`src/rtl/uart_imem_loader.sv`:
```
// UART (8N1) boot loader: receives an A5/length/data/checksum image and writes it
// word-by-word into instruction memory, holding the CPU in reset while loading.
module uart_imem_loader #(
  parameter int unsigned CLKS_PER_BIT = 868,
  parameter int unsigned ADDR_W       = 11
) (
  input  logic              clk,
  input  logic              rst_n,
  input  logic              rx,
  output logic              im_we,
  output logic [ADDR_W-1:0] im_waddr,
  output logic [31:0]       im_wdata,
  output logic              cpu_hold,
  output logic              done,
  output logic              err
);

  localparam int unsigned     CntW     = $clog2(CLKS_PER_BIT);
  localparam logic [CntW-1:0] BitLast  = CntW'(CLKS_PER_BIT - 1);
  localparam logic [CntW-1:0] HalfLast = CntW'(CLKS_PER_BIT / 2 - 1);
  localparam logic [ADDR_W:0] MaxWords = {1'b1, {ADDR_W{1'b0}}};
  localparam logic [7:0]      Header   = 8'hA5;

  // ---------------------------------------------------------------------------
  // Receiver
  // ---------------------------------------------------------------------------
  typedef enum logic [1:0] {RxIdle, RxStart, RxData, RxStop} rx_state_e;

  rx_state_e       rx_state_q;
  logic [CntW-1:0] rx_cnt_q;
  logic [2:0]      rx_bit_q;
  logic [7:0]      rx_shift_q;
  logic            rx_meta_q, rx_sync_q, rx_prev_q;
  logic            stop_tick, byte_valid, frame_err;
  logic [7:0]      rx_byte;

  always_ff @(posedge clk or negedge rst_n) begin
    if (!rst_n) begin
      rx_meta_q <= 1'b1;
      rx_sync_q <= 1'b1;
      rx_prev_q <= 1'b1;
    end else begin
      rx_meta_q <= rx;
      rx_sync_q <= rx_meta_q;
      rx_prev_q <= rx_sync_q;
    end
  end

  // Start is edge-triggered so a line still low after a bad stop bit cannot
  // re-trigger a frame on its own.
  always_ff @(posedge clk or negedge rst_n) begin
    if (!rst_n) begin
      rx_state_q <= RxIdle;
      rx_cnt_q   <= '0;
      rx_bit_q   <= '0;
      rx_shift_q <= '0;
    end else begin
      case (rx_state_q)
        RxIdle: begin
          if (rx_prev_q && !rx_sync_q) begin
            rx_state_q <= RxStart;
            rx_cnt_q   <= '0;
          end
        end
        RxStart: begin
          if (rx_cnt_q == HalfLast) begin
            rx_cnt_q <= '0;
            rx_bit_q <= '0;
            rx_state_q <= rx_sync_q ? RxIdle : RxData;
          end else begin
            rx_cnt_q <= rx_cnt_q + CntW'(1);
          end
        end
        RxData: begin
          if (rx_cnt_q == BitLast) begin
            rx_cnt_q   <= '0;
            rx_shift_q <= {rx_sync_q, rx_shift_q[7:1]};
            rx_bit_q   <= rx_bit_q + 3'd1;
            if (rx_bit_q == 3'd7) rx_state_q <= RxStop;
          end else begin
            rx_cnt_q <= rx_cnt_q + CntW'(1);
          end
        end
        RxStop: begin
          if (rx_cnt_q == BitLast) begin
            rx_cnt_q   <= '0;
            rx_state_q <= RxIdle;
          end else begin
            rx_cnt_q <= rx_cnt_q + CntW'(1);
          end
        end
        default: rx_state_q <= RxIdle;
      endcase
    end
  end

  always_comb begin
    stop_tick  = (rx_state_q == RxStop) && (rx_cnt_q == BitLast);
    byte_valid = stop_tick && rx_sync_q;
    frame_err  = stop_tick && !rx_sync_q;
    rx_byte    = rx_shift_q;
  end

  // ---------------------------------------------------------------------------
  // Loader
  // ---------------------------------------------------------------------------
  typedef enum logic [2:0] {
    LdIdle, LdLenLo, LdLenHi, LdData, LdChk, LdDone, LdErr
  } ld_state_e;

  ld_state_e       ld_state_q;
  logic [7:0]      len_lo_q;
  logic [ADDR_W:0] n_words_q;
  logic [ADDR_W:0] word_idx_q;
  logic [1:0]      byte_cnt_q;
  logic [31:0]     asm_q;
  logic [7:0]      csum_q;

  logic [15:0]     len_full;
  logic            len_ok;
  logic [31:0]     asm_next;
  logic [ADDR_W:0] word_idx_next;
  logic            restartable;

  always_comb begin
    len_full      = {rx_byte, len_lo_q};
    len_ok        = (len_full != 16'd0) && (32'(len_full) <= 32'(MaxWords));
    asm_next      = {rx_byte, asm_q[31:8]};
    word_idx_next = word_idx_q + 1'b1;
    restartable   = (ld_state_q == LdIdle) || (ld_state_q == LdDone) ||
                    (ld_state_q == LdErr);
  end

  always_ff @(posedge clk or negedge rst_n) begin
    if (!rst_n) begin
      ld_state_q <= LdIdle;
      len_lo_q   <= '0;
      n_words_q  <= '0;
      word_idx_q <= '0;
      byte_cnt_q <= '0;
      asm_q      <= '0;
      csum_q     <= '0;
      im_we      <= 1'b0;
      im_waddr   <= '0;
      im_wdata   <= '0;
      cpu_hold   <= 1'b0;
      done       <= 1'b0;
      err        <= 1'b0;
    end else begin
      im_we <= 1'b0;
      if (frame_err) begin
        // Outside a load a bad frame is only flagged; inside one it aborts.
        err <= 1'b1;
        if ((ld_state_q != LdIdle) && (ld_state_q != LdDone)) ld_state_q <= LdErr;
      end else if (byte_valid) begin
        if (restartable && (rx_byte == Header)) begin
          ld_state_q <= LdLenLo;
          cpu_hold   <= 1'b1;
          done       <= 1'b0;
          err        <= 1'b0;
          word_idx_q <= '0;
          byte_cnt_q <= '0;
          csum_q     <= '0;
        end else begin
          case (ld_state_q)
            LdLenLo: begin
              len_lo_q   <= rx_byte;
              ld_state_q <= LdLenHi;
            end
            LdLenHi: begin
              if (len_ok) begin
                n_words_q  <= len_full[ADDR_W:0];
                ld_state_q <= LdData;
              end else begin
                err        <= 1'b1;
                ld_state_q <= LdErr;
              end
            end
            LdData: begin
              asm_q      <= asm_next;
              csum_q     <= csum_q ^ rx_byte;
              byte_cnt_q <= byte_cnt_q + 2'd1;
              if (byte_cnt_q == 2'd3) begin
                im_we      <= 1'b1;
                im_waddr   <= word_idx_q[ADDR_W-1:0];
                im_wdata   <= asm_next;
                word_idx_q <= word_idx_next;
                if (word_idx_next == n_words_q) ld_state_q <= LdChk;
              end
            end
            LdChk: begin
              if (rx_byte == csum_q) begin
                done       <= 1'b1;
                cpu_hold   <= 1'b0;
                ld_state_q <= LdDone;
              end else begin
                err        <= 1'b1;
                ld_state_q <= LdErr;
              end
            end
            default: ;
          endcase
        end
      end
    end
  end

endmodule

```
`config.mk`:
```
export PLATFORM = ihp-sg13g2
export DESIGN_NAME = uart_imem_loader
export DESIGN_NICKNAME = d
export VERILOG_FILES = /design/src/rtl/uart_imem_loader.sv
export SDC_FILE = /design/constraint.sdc
export NUM_CORES = 1
export LEC_CHECK = 0
export BUFFER_PORTS_ARGS = -buffer_cell sg13g2_buf_2
export CAP_MARGIN = 40
export CORE_ASPECT_RATIO = 1.2
export CORE_MARGIN = 20
export CORE_UTILIZATION = 35
export CTS_BUF_LIST = sg13g2_buf_2
export DETAILED_ROUTE_END_ITERATION = 6
export GPL_ROUTABILITY_DRIVEN = 1
export GPL_TIMING_DRIVEN = 1
export PLACE_DENSITY = 0.52
export SYNTH_ARGS = -nofsm -noshare
export SYNTH_HDL_FRONTEND = slang
export SYNTH_SLANG_ARGS = --single-unit
```
`constraint.sdc`:
```
create_clock -name clk -period 1.8 [get_ports clk]
set_input_delay 0.09 -clock clk [delete_from_list [all_inputs] [get_ports clk]]
set_output_delay 0.09 -clock clk [all_outputs]
set_load 0.03 [all_outputs]
```
==> results.ini, run 1 <==
[sta]
fmax_mhz = 613
period_share_pct = 90.6
worst_pin_slew_ns = 0.329
rsz0062_at_grt = no
finClkSkew_ns = 0.0181
drv_slew = 0
setup_tns_ns = 0
drv_fanout = 1
period_needed_ns = 1.63
slew_headroom_pct = 86.9
finalHoldViolCount = 0
setup_violations = 0

[placement]
place_inst = 695
portBuffers = 49
routabilityCongestion = 0.523
hpwl_um = 15700
place_area_um2 = 12700

[finish]
final_cells = 762
fin_nets = 753
drive_gt1_share_pct = 15.5
diodes = 0
finalInstanceArea_um2 = 13200
area_growth_pct = 9.48
final_util_pct = 39.0

[critical_path]
slowest_stage = nand3_1
crit_buf_inv = 1
rr_endpoint = word_idx_q[11]
required_ns = 2.10
critPathLaunchType = flop
cp-startpoint = rx_cnt_q[3]
cp.depth = 8
path_common_cell = o21ai_1
crit_type = reg2reg
critPathMaxStageDelay_ns = 0.31
r2r_start = rx_cnt_q[3]
critical_path.cell_chain = nand2b_1, nor4_2, buf_1, and4_1, nand3_1, a21oi_1, o21ai_1, o21ai_1
arrival_ns = 1.93
path_max_fanout = 6
end_kind = flop
crit_family = simple AND/OR/NAND/NOR gates
r2r_setup_slack_ns = 0.17
crit_end = word_idx_q[11]
worst-r2r-cell-count = 8

[yosys]
syn-cell-area_um2 = 12100
yosys_register_bits = 142
synth_flop_cell = dfrbpq_1
avgSynthCellArea_um2 = 19.5
synth_common_cells = dfrbpq_1, mux2_1, o21ai_1
syn-num-nets = 622
synth_top_cell_by_area = dfrbpq_1
synth_most_common_cell = dfrbpq_1
yosysWarnings = 1
synth_top_area_share_pct = 57.5
synth_area_leaders = dfrbpq_1, mux2_1, o21ai_1, nand2_1, nor2_1
ys_seq_area_share_pct = 57.5
syn_inst = 619
yosysUniqueCellTypes = 34

[die]
start_util_pct = 35.6
dieArea_um2 = 51100
die_w_um = 210
core_area_um2 = 33900
ios = 50
die_h_um = 244
tapCellCount = 0
rows = 53

[route]
wl_per_cell_um = 27.7
drt_pass1_iterations = 4
finalWirelength_um = 21100
vias = 4678
vias_per_cell = 6.14
ant_nets = 0
drtIter0Drc = 228
drc_errors = 0

[clocking]
cts_made_buffers = 49
cts_max_level = 5
cts_max_path_buffers = 3
clk_pin_slew_ns = 0.06
cts_tree = done
clk_latency_ns = 0.44
cts_sinks = 142
root_buffer = buf_2

[outcome]
violations = max-fanout violations
status = finished with violations

[power_and_ir_drop]
ir_drop_uv = 3530
total_power_mw = 5.96
power_leakage_nw = 1350
power.density_nw_per_um2 = 450

[grt]
antenna_found_initial = 0
grt.overflow.total = 0
grt_pass1_wl_um = 33200
grt_pass1_vias = 4984
grt_usage_pct = 5.68
grt_max_degree = 17

[min_path]
holdCritPathClass = in2reg
hold_depth = 3

[job]
max-cap-violations = 0

-- layout make-up --
class                           count  area (µm²)
Sequential cell                   142        6960
Clock buffer                       49         445
Fill cell                        2118       20700
Inverter                           21         116
Multi-Input combinational cell    404        4550
Clock inverter                     14        76.2
Timing Repair Buffer              132        1100
-- where the power goes --
| group | internal (mW) | switching [mW] |
|---|---|---|
| logic | 0.0815 | 0.149 |
| clock network | 0.559 | 0.784 |
| registers | 4.34 | 0.0472 |
| total | 4.98 | 0.980 |
-- state kept, by name (all words and copies together), names as in the netlist --
name	count
rx_bit_q	3
cpu_hold	1
im_wdata	32
ld_state_q	3
done	1
len_lo_q	8
err	1
byte_cnt_q	2
word_idx_q	12
n_words_q	12
rx_byte	8
rx_sync_q	1
im_we	1
rx_prev_q	1
rx_state_q	2
asm_q	24
rx_cnt_q	10
csum_q	8
im_waddr	11
rx_meta_q	1
-- logic make-up after synthesis --
| kind of cell | synth area share (%) |
|---|---|
| simple gates | 13.8 |
| flops | 57.5 |
| compound gates | 8.11 |
| mux | 12.2 |
| buf+inv | 4.91 |
| xor+xnor | 3.48 |
-- layout by cell type (no fill, tap or decap), drive strengths merged, types with 16 or more instances in the layout --
| master | n |
|---|---|
| buf | 179 |
| o21ai | 75 |
| nand2b | 20 |
| nand2 | 45 |
| dfrbpq | 142 |
| xor2 | 16 |
| inv | 35 |
| a21oi | 20 |
| nor2 | 37 |
| mux2 | 81 |
| nand3 | 17 |
-- layer usage --
metal	GRT usage, %	wire length (µm)	vias to the layer above
Metal5	0	0	-
Metal4	0	364	0
Metal3	9.21	9620	49
Metal2	14.1	11100	2140
Metal1	-	-	2489
-- metrics by stage --
stage               hold WS, ns  setup slack, ns
floorplan                 0.141            0.426
global placement          0.184            0.155
detailed placement        0.186            0.103
CTS                      0.0930           0.0680
global route             0.0330           0.0154
finish                    0.118            0.169
-- worst min path at each step --
stage,from,endpoint,slack [ns]
after global placement,rx_meta_q,rx_sync_q,0.18
after CTS,rx,rx_meta_q,0.09
after detailed placement,rx_meta_q,rx_sync_q,0.19
after global routing,rx,rx_meta_q,0.03
after floorplan,rx,rx_meta_q,0.14
final,rx,rx_meta_q,0.12
-- worst register-to-register path: stages (launching register included) --
cell and delay (ns):
dfrbpq_1 0.22, nand2b_1 0.11, nor4_2 0.21, buf_1 0.15, and4_1 0.23, nand3_1 0.31
a21oi_1 0.15, o21ai_1 0.08, o21ai_1 0.05
-- timing repair --
item                                    CTS  global route
setup buffers                             0             2
hold endpoints to repair                  2             0
resized for setup                         0             2
hold buffers                              2             0
endpoints found under the setup margin    0            16
No activity file was read; power rests on OpenSTA's default activity.
==> run 2: changes to the inputs <==
--- a/config.mk
+++ b/config.mk
@@ -7,14 +7,15 @@
 export LEC_CHECK = 0
 export BUFFER_PORTS_ARGS = -buffer_cell sg13g2_buf_2
 export CAP_MARGIN = 40
-export CORE_ASPECT_RATIO = 1.2
+export CELL_PAD_IN_SITES_DETAIL_PLACEMENT = 1
+export CELL_PAD_IN_SITES_GLOBAL_PLACEMENT = 1
 export CORE_MARGIN = 20
 export CORE_UTILIZATION = 35
 export CTS_BUF_LIST = sg13g2_buf_2
 export DETAILED_ROUTE_END_ITERATION = 6
 export GPL_ROUTABILITY_DRIVEN = 1
 export GPL_TIMING_DRIVEN = 1
-export PLACE_DENSITY = 0.52
+export PLACE_DENSITY = 0.61
 export SYNTH_ARGS = -nofsm -noshare
 export SYNTH_HDL_FRONTEND = slang
 export SYNTH_SLANG_ARGS = --single-unit
==> run 2 against run 1 <==
Effect of this change: the run still ends with max-fanout violations unresolved; worst hold slack got worse by 0.051 ns; via count increased by 1.1%; setup slack got worse by 0.041 ns; clock power about the same; sequential cell count unchanged; power about the same; cell area decreased by 0.73%; maximum frequency decreased by 2.5%; critical path type unchanged.
==> results.ini, run 2 (synthesized netlist as in run 1, its figures left out) <==
[outcome]
status = finished with violations
violations = max-fanout violations

[finish]
diodes = 0
fin_nets = 741
layout_common_cells = dfrbpq_1, buf_2, mux2_1
layout_commonest_cell = dfrbpq_1
area_growth_pct = 8.69
drive_gt1_share_pct = 15.2
largest_register_ffs = 32
final_cells = 750
top_regs = im_wdata: 32 flops, asm_q: 24 flops
top_register = im_wdata
fill_cells = 2261

[power_and_ir_drop]
clkPwrFrac_pct = 22.5
power_frac_seq_pct = 73.6
p_sw_share_pct = 16.5
total_power_mw = 5.96
power_leakage_nw = 1280
ir_drop_uv = 8550
p_switching_mw = 0.983
p_comb_share_pct = 3.9
power.density_nw_per_um2 = 453
internal_power_mw = 4.97

[sta]
period_needed_ns = 1.67
finClkSkew_ns = 0.0297
worst_pin_slew_ns = 0.404
period_share_pct = 92.9
drv_slew = 0
setup_tns_ns = 0
slew_headroom_pct = 83.9
drv_fanout = 1
fmax_mhz = 598
rsz0062_at_grt = no
finalHoldViolCount = 0
setup_violations = 0

[clocking]
post_cts_resize_count = 0
cts_sinks = 142
cts_max_level = 5
cts_setup_buffers = 0
clk_latency_ns = 0.44
hold_buffers = 1
cts_tree = done
cts_max_path_buffers = 3
cts_made_buffers = 49
clk_pin_slew_ns = 0.06
root_buffer = buf_2

[placement]
place_inst = 686
hpwl_um = 16400
portBuffers = 49
routabilityCongestion = 0.484

[die]
ios = 50
die_w_um = 226
start_util_pct = 36.0
die_h_um = 226
rows = 48
tapCellCount = 0
core_area_um2 = 33600
dieArea_um2 = 51000

[route]
vias = 4729
drc_errors = 0
drt_pass1_iterations = 5
wirelength_metal2_um = 11100
wl_per_cell_um = 28.9
ant_nets = 0
metal4WireLength_um = 360
vias_per_cell = 6.31
drtIter0Drc = 161
dr_wl_metal3_um = 10200
finalWirelength_um = 21700

[critical_path]
crit_type = reg2reg
path_max_fanout = 8
cp-startpoint = rx_cnt_q[3]
r2r_start = rx_cnt_q[3]
critPathLaunchType = flop
end_kind = flop
arrival_ns = 1.98
required_ns = 2.11

[grt]
grt.overflow.total = 0
antenna_found_initial = 0
grt_pass1_wl_um = 34900
grt_pass1_vias = 5245
grt_usage_pct = 5.78
grt_max_degree = 17

[min_path]
holdCritPathClass = in2async

[job]
max-cap-violations = 0

run 2: final timing paths:
kind,end,slack (ns),cells past startpoint
setup / recovery,im_wdata[30],0.13,7
hold / removal,rx_cnt_q[4],0.07,2
setup reg to reg,im_wdata[30],0.13,7
hold reg to reg,rx_sync_q,0.21,0
max in group asynchronous,im_wdata[14],1.21,4
min in group clk,rx_meta_q,0.12,3
run 2: cell type report:
| class | instances | area, µm² | share of cell area (%) |
|---|---|---|---|
| sequential | 142 | 6960 | 52.9 |
| multi-input combinational | 404 | 4550 | 34.6 |
| timing repair buffer | 120 | 1010 | 7.66 |
| clock buffer | 49 | 445 | 3.38 |
| inverter | 21 | 116 | 0.883 |
| clock inverter | 14 | 76.2 | 0.580 |
run 2: metal layers:
| metal | track usage, % | vias to the layer above | part of all wire, % |
|---|---|---|---|
| Metal1 | - | 2469 | - |
| Metal4 | 0.0945 | 0 | 1.7 |
| Metal3 | 9.76 | 40 | 47 |
| Metal2 | 13.7 | 2220 | 51 |
| Metal5 | 0 | - | 0 |
run 2: power by group through the flow:
stage | combinational (mW) | clock [mW] | sequential, mW
2_1_floorplan | 0.150 | 0 | 4.44
3_3_place_gp | 0.222 | 0 | 4.45
3_5_place_dp | 0.227 | 0 | 4.45
4_1_cts | 0.234 | 1.38 | 4.38
5_1_grt | 0.265 | 1.53 | 4.38
6_report | 0.233 | 1.34 | 4.38
run 2: worst max-delay path: stages (launching register included):
cell and delay, ns:
dfrbpq_1 0.22, nand2b_1 0.11, nor4_2 0.23, and3_1 0.28
nand3_1 0.17, buf_2 0.16, buf_1 0.19, mux2_1 0.18
run 2: stage by stage:
step | cell area, µm² | worst slack (ns) | utilization (%) | hold slack, ns
after global placement | 12600 | 0.217 | 37.5 | 0.186
after floorplan | 12100 | 0.426 | - | 0.141
after global routing | 13100 | 0.0136 | 39.1 | 0.0331
after detailed placement | 12600 | 0.169 | 37.5 | 0.185
final | 13100 | 0.128 | 39.1 | 0.0667
after CTS | 13100 | 0.137 | 39.1 | 0.0500
==> run 3: changes to the inputs <==
--- a/config.mk
+++ b/config.mk
@@ -11,7 +11,7 @@
 export CELL_PAD_IN_SITES_GLOBAL_PLACEMENT = 1
 export CORE_MARGIN = 20
 export CORE_UTILIZATION = 35
-export CTS_BUF_LIST = sg13g2_buf_2
+export CTS_BUF_LIST = sg13g2_buf_16
 export DETAILED_ROUTE_END_ITERATION = 6
 export GPL_ROUTABILITY_DRIVEN = 1
 export GPL_TIMING_DRIVEN = 1
==> run 3 against run 2 <==
Effect of this change: the flow still finishes with violations (max-fanout violations); clock-buffer cell count is the same; maximum frequency is essentially flat; core utilization grew 5.3 points; combinational power is essentially flat; global-route usage grew 0.19 points; cell count is the same; via count grew 0.27%; first-iteration DRC count shrank 19%; sequential power grew 1%; cell area grew 14%; largest power group is now clock.
==> results.ini, run 3 (synthesized netlist as in run 1, its figures left out) <==
[outcome]
status = finished with violations
violations = max-fanout violations

[route]
vias = 4742
drt_pass1_iterations = 4
wl_per_cell_um = 29.5
drc_errors = 0
drtIter0Drc = 131
finalWirelength_um = 22200
vias_per_cell = 6.32
ant_nets = 0

[finish]
diodes = 0
fin_nets = 741
largest_register_ffs = 32
drive_gt1_share_pct = 15.2
seqCellArea_um2 = 6960
area_growth_pct = 23.4
final_util_pct = 44.4
layout_common_cells = dfrbpq_1, mux2_1, o21ai_1
finalInstanceArea_um2 = 14900
final_cells = 750
top_regs = im_wdata: 32 flops, asm_q: 24 flops
multi_input_area_um2 = 4550
top_register = im_wdata
layout_commonest_cell = dfrbpq_1
fill_cells = 2125

[critical_path]
crit_family = simple AND/OR/NAND/NOR gates
critical_path.cell_chain = nand2b_1, nor3_1, and3_1, nand3_1, buf_2, buf_1, mux2_1
crit_type = reg2reg
arrival_ns = 1.83
end_kind = flop
path_max_fanout = 8
critPathMaxStageDelay_ns = 0.26
crit_buf_inv = 2
required_ns = 1.96
slowest_stage = and3_1
critPathLaunchType = flop

[grt]
grt_pass1_vias = 5273
grt_pass1_wl_um = 35800
antenna_found_initial = 0
grt.overflow.total = 0
grt_max_degree = 17
grt_usage_pct = 5.98

[power_and_ir_drop]
power_leakage_nw = 1230
power.density_nw_per_um2 = 669
ir_drop_uv = 7300
total_power_mw = 9.99

[die]
dieArea_um2 = 51000
die_h_um = 226
core_area_um2 = 33600
die_w_um = 226
start_util_pct = 36.0
ios = 50
rows = 48
tapCellCount = 0

[clocking]
post_cts_resize_count = 0
cts_max_level = 5
cts_max_path_buffers = 3
cts_setup_buffers = 0
clk_pin_slew_ns = 0.02
cts_tree = done
clk_latency_ns = 0.30
root_buffer = buf_16
cts_sinks = 142
hold_buffers = 1
cts_made_buffers = 49

[min_path]
holdCritPathClass = reg2reg

[sta]
drv_fanout = 1
hold_slack_ns = 0.191
finClkSkew_ns = 0.0200
slew_headroom_pct = 84.0
fin_ws_ns = 0.126
finalHoldViolCount = 0
drv_slew = 0
rsz0062_at_grt = no
period_share_pct = 93.0
worst_pin_slew_ns = 0.401
setup_tns_ns = 0
fmax_mhz = 597
setup_violations = 0
period_needed_ns = 1.67

[placement]
place_area_um2 = 12600
portBuffers = 49
post-place-ws_ns = 0.169
routabilityCongestion = 0.484
hpwl_um = 16400
place_inst = 686

[job]
max-cap-violations = 0

run 3: cell types whose count changed in the layout (fill, tap and decap cells not counted):
| cell | delta |
|---|---|
| buf_16 | +49 |
| buf_2 | -49 |
run 3: layout make-up:
type,count,share of cell area (%)
clock buffer,49,14.9
clock inverter,14,0.511
inverter,21,0.778
multi-input combinational,404,30.5
sequential,142,46.6
timing repair buffer,120,6.75
run 3: worst paths after layout:
check                           slack (ns)         from      endpoint  cells after the start
worst max-delay path                  0.13  rx_cnt_q[6]  im_wdata[29]                      7
worst min-delay path                  0.19    rx_meta_q     rx_sync_q                      0
worst max register to register        0.13  rx_cnt_q[6]  im_wdata[29]                      7
min in group asynchronous             0.22        rst_n   rx_cnt_q[5]                      2
max in group asynchronous             1.07        rst_n   im_wdata[9]                      4
worst min register to register        0.19    rx_meta_q     rx_sync_q                      0
run 3: report_power, final:
| part | switching (mW) | internal [mW] |
|---|---|---|
| sequential | 0.0469 | 4.38 |
| combinational | 0.153 | 0.0792 |
| clock | 1.37 | 3.96 |
| total | 1.57 | 8.42 |
run 3: layer usage:
layer | global-route usage, % | up-vias | wire length (µm)
Metal1 | - | 2483 | -
Metal5 | 0 | - | 0
Metal3 | 9.93 | 41 | 10200
Metal2 | 14.4 | 2218 | 11700
Metal4 | 0.0859 | 0 | 232
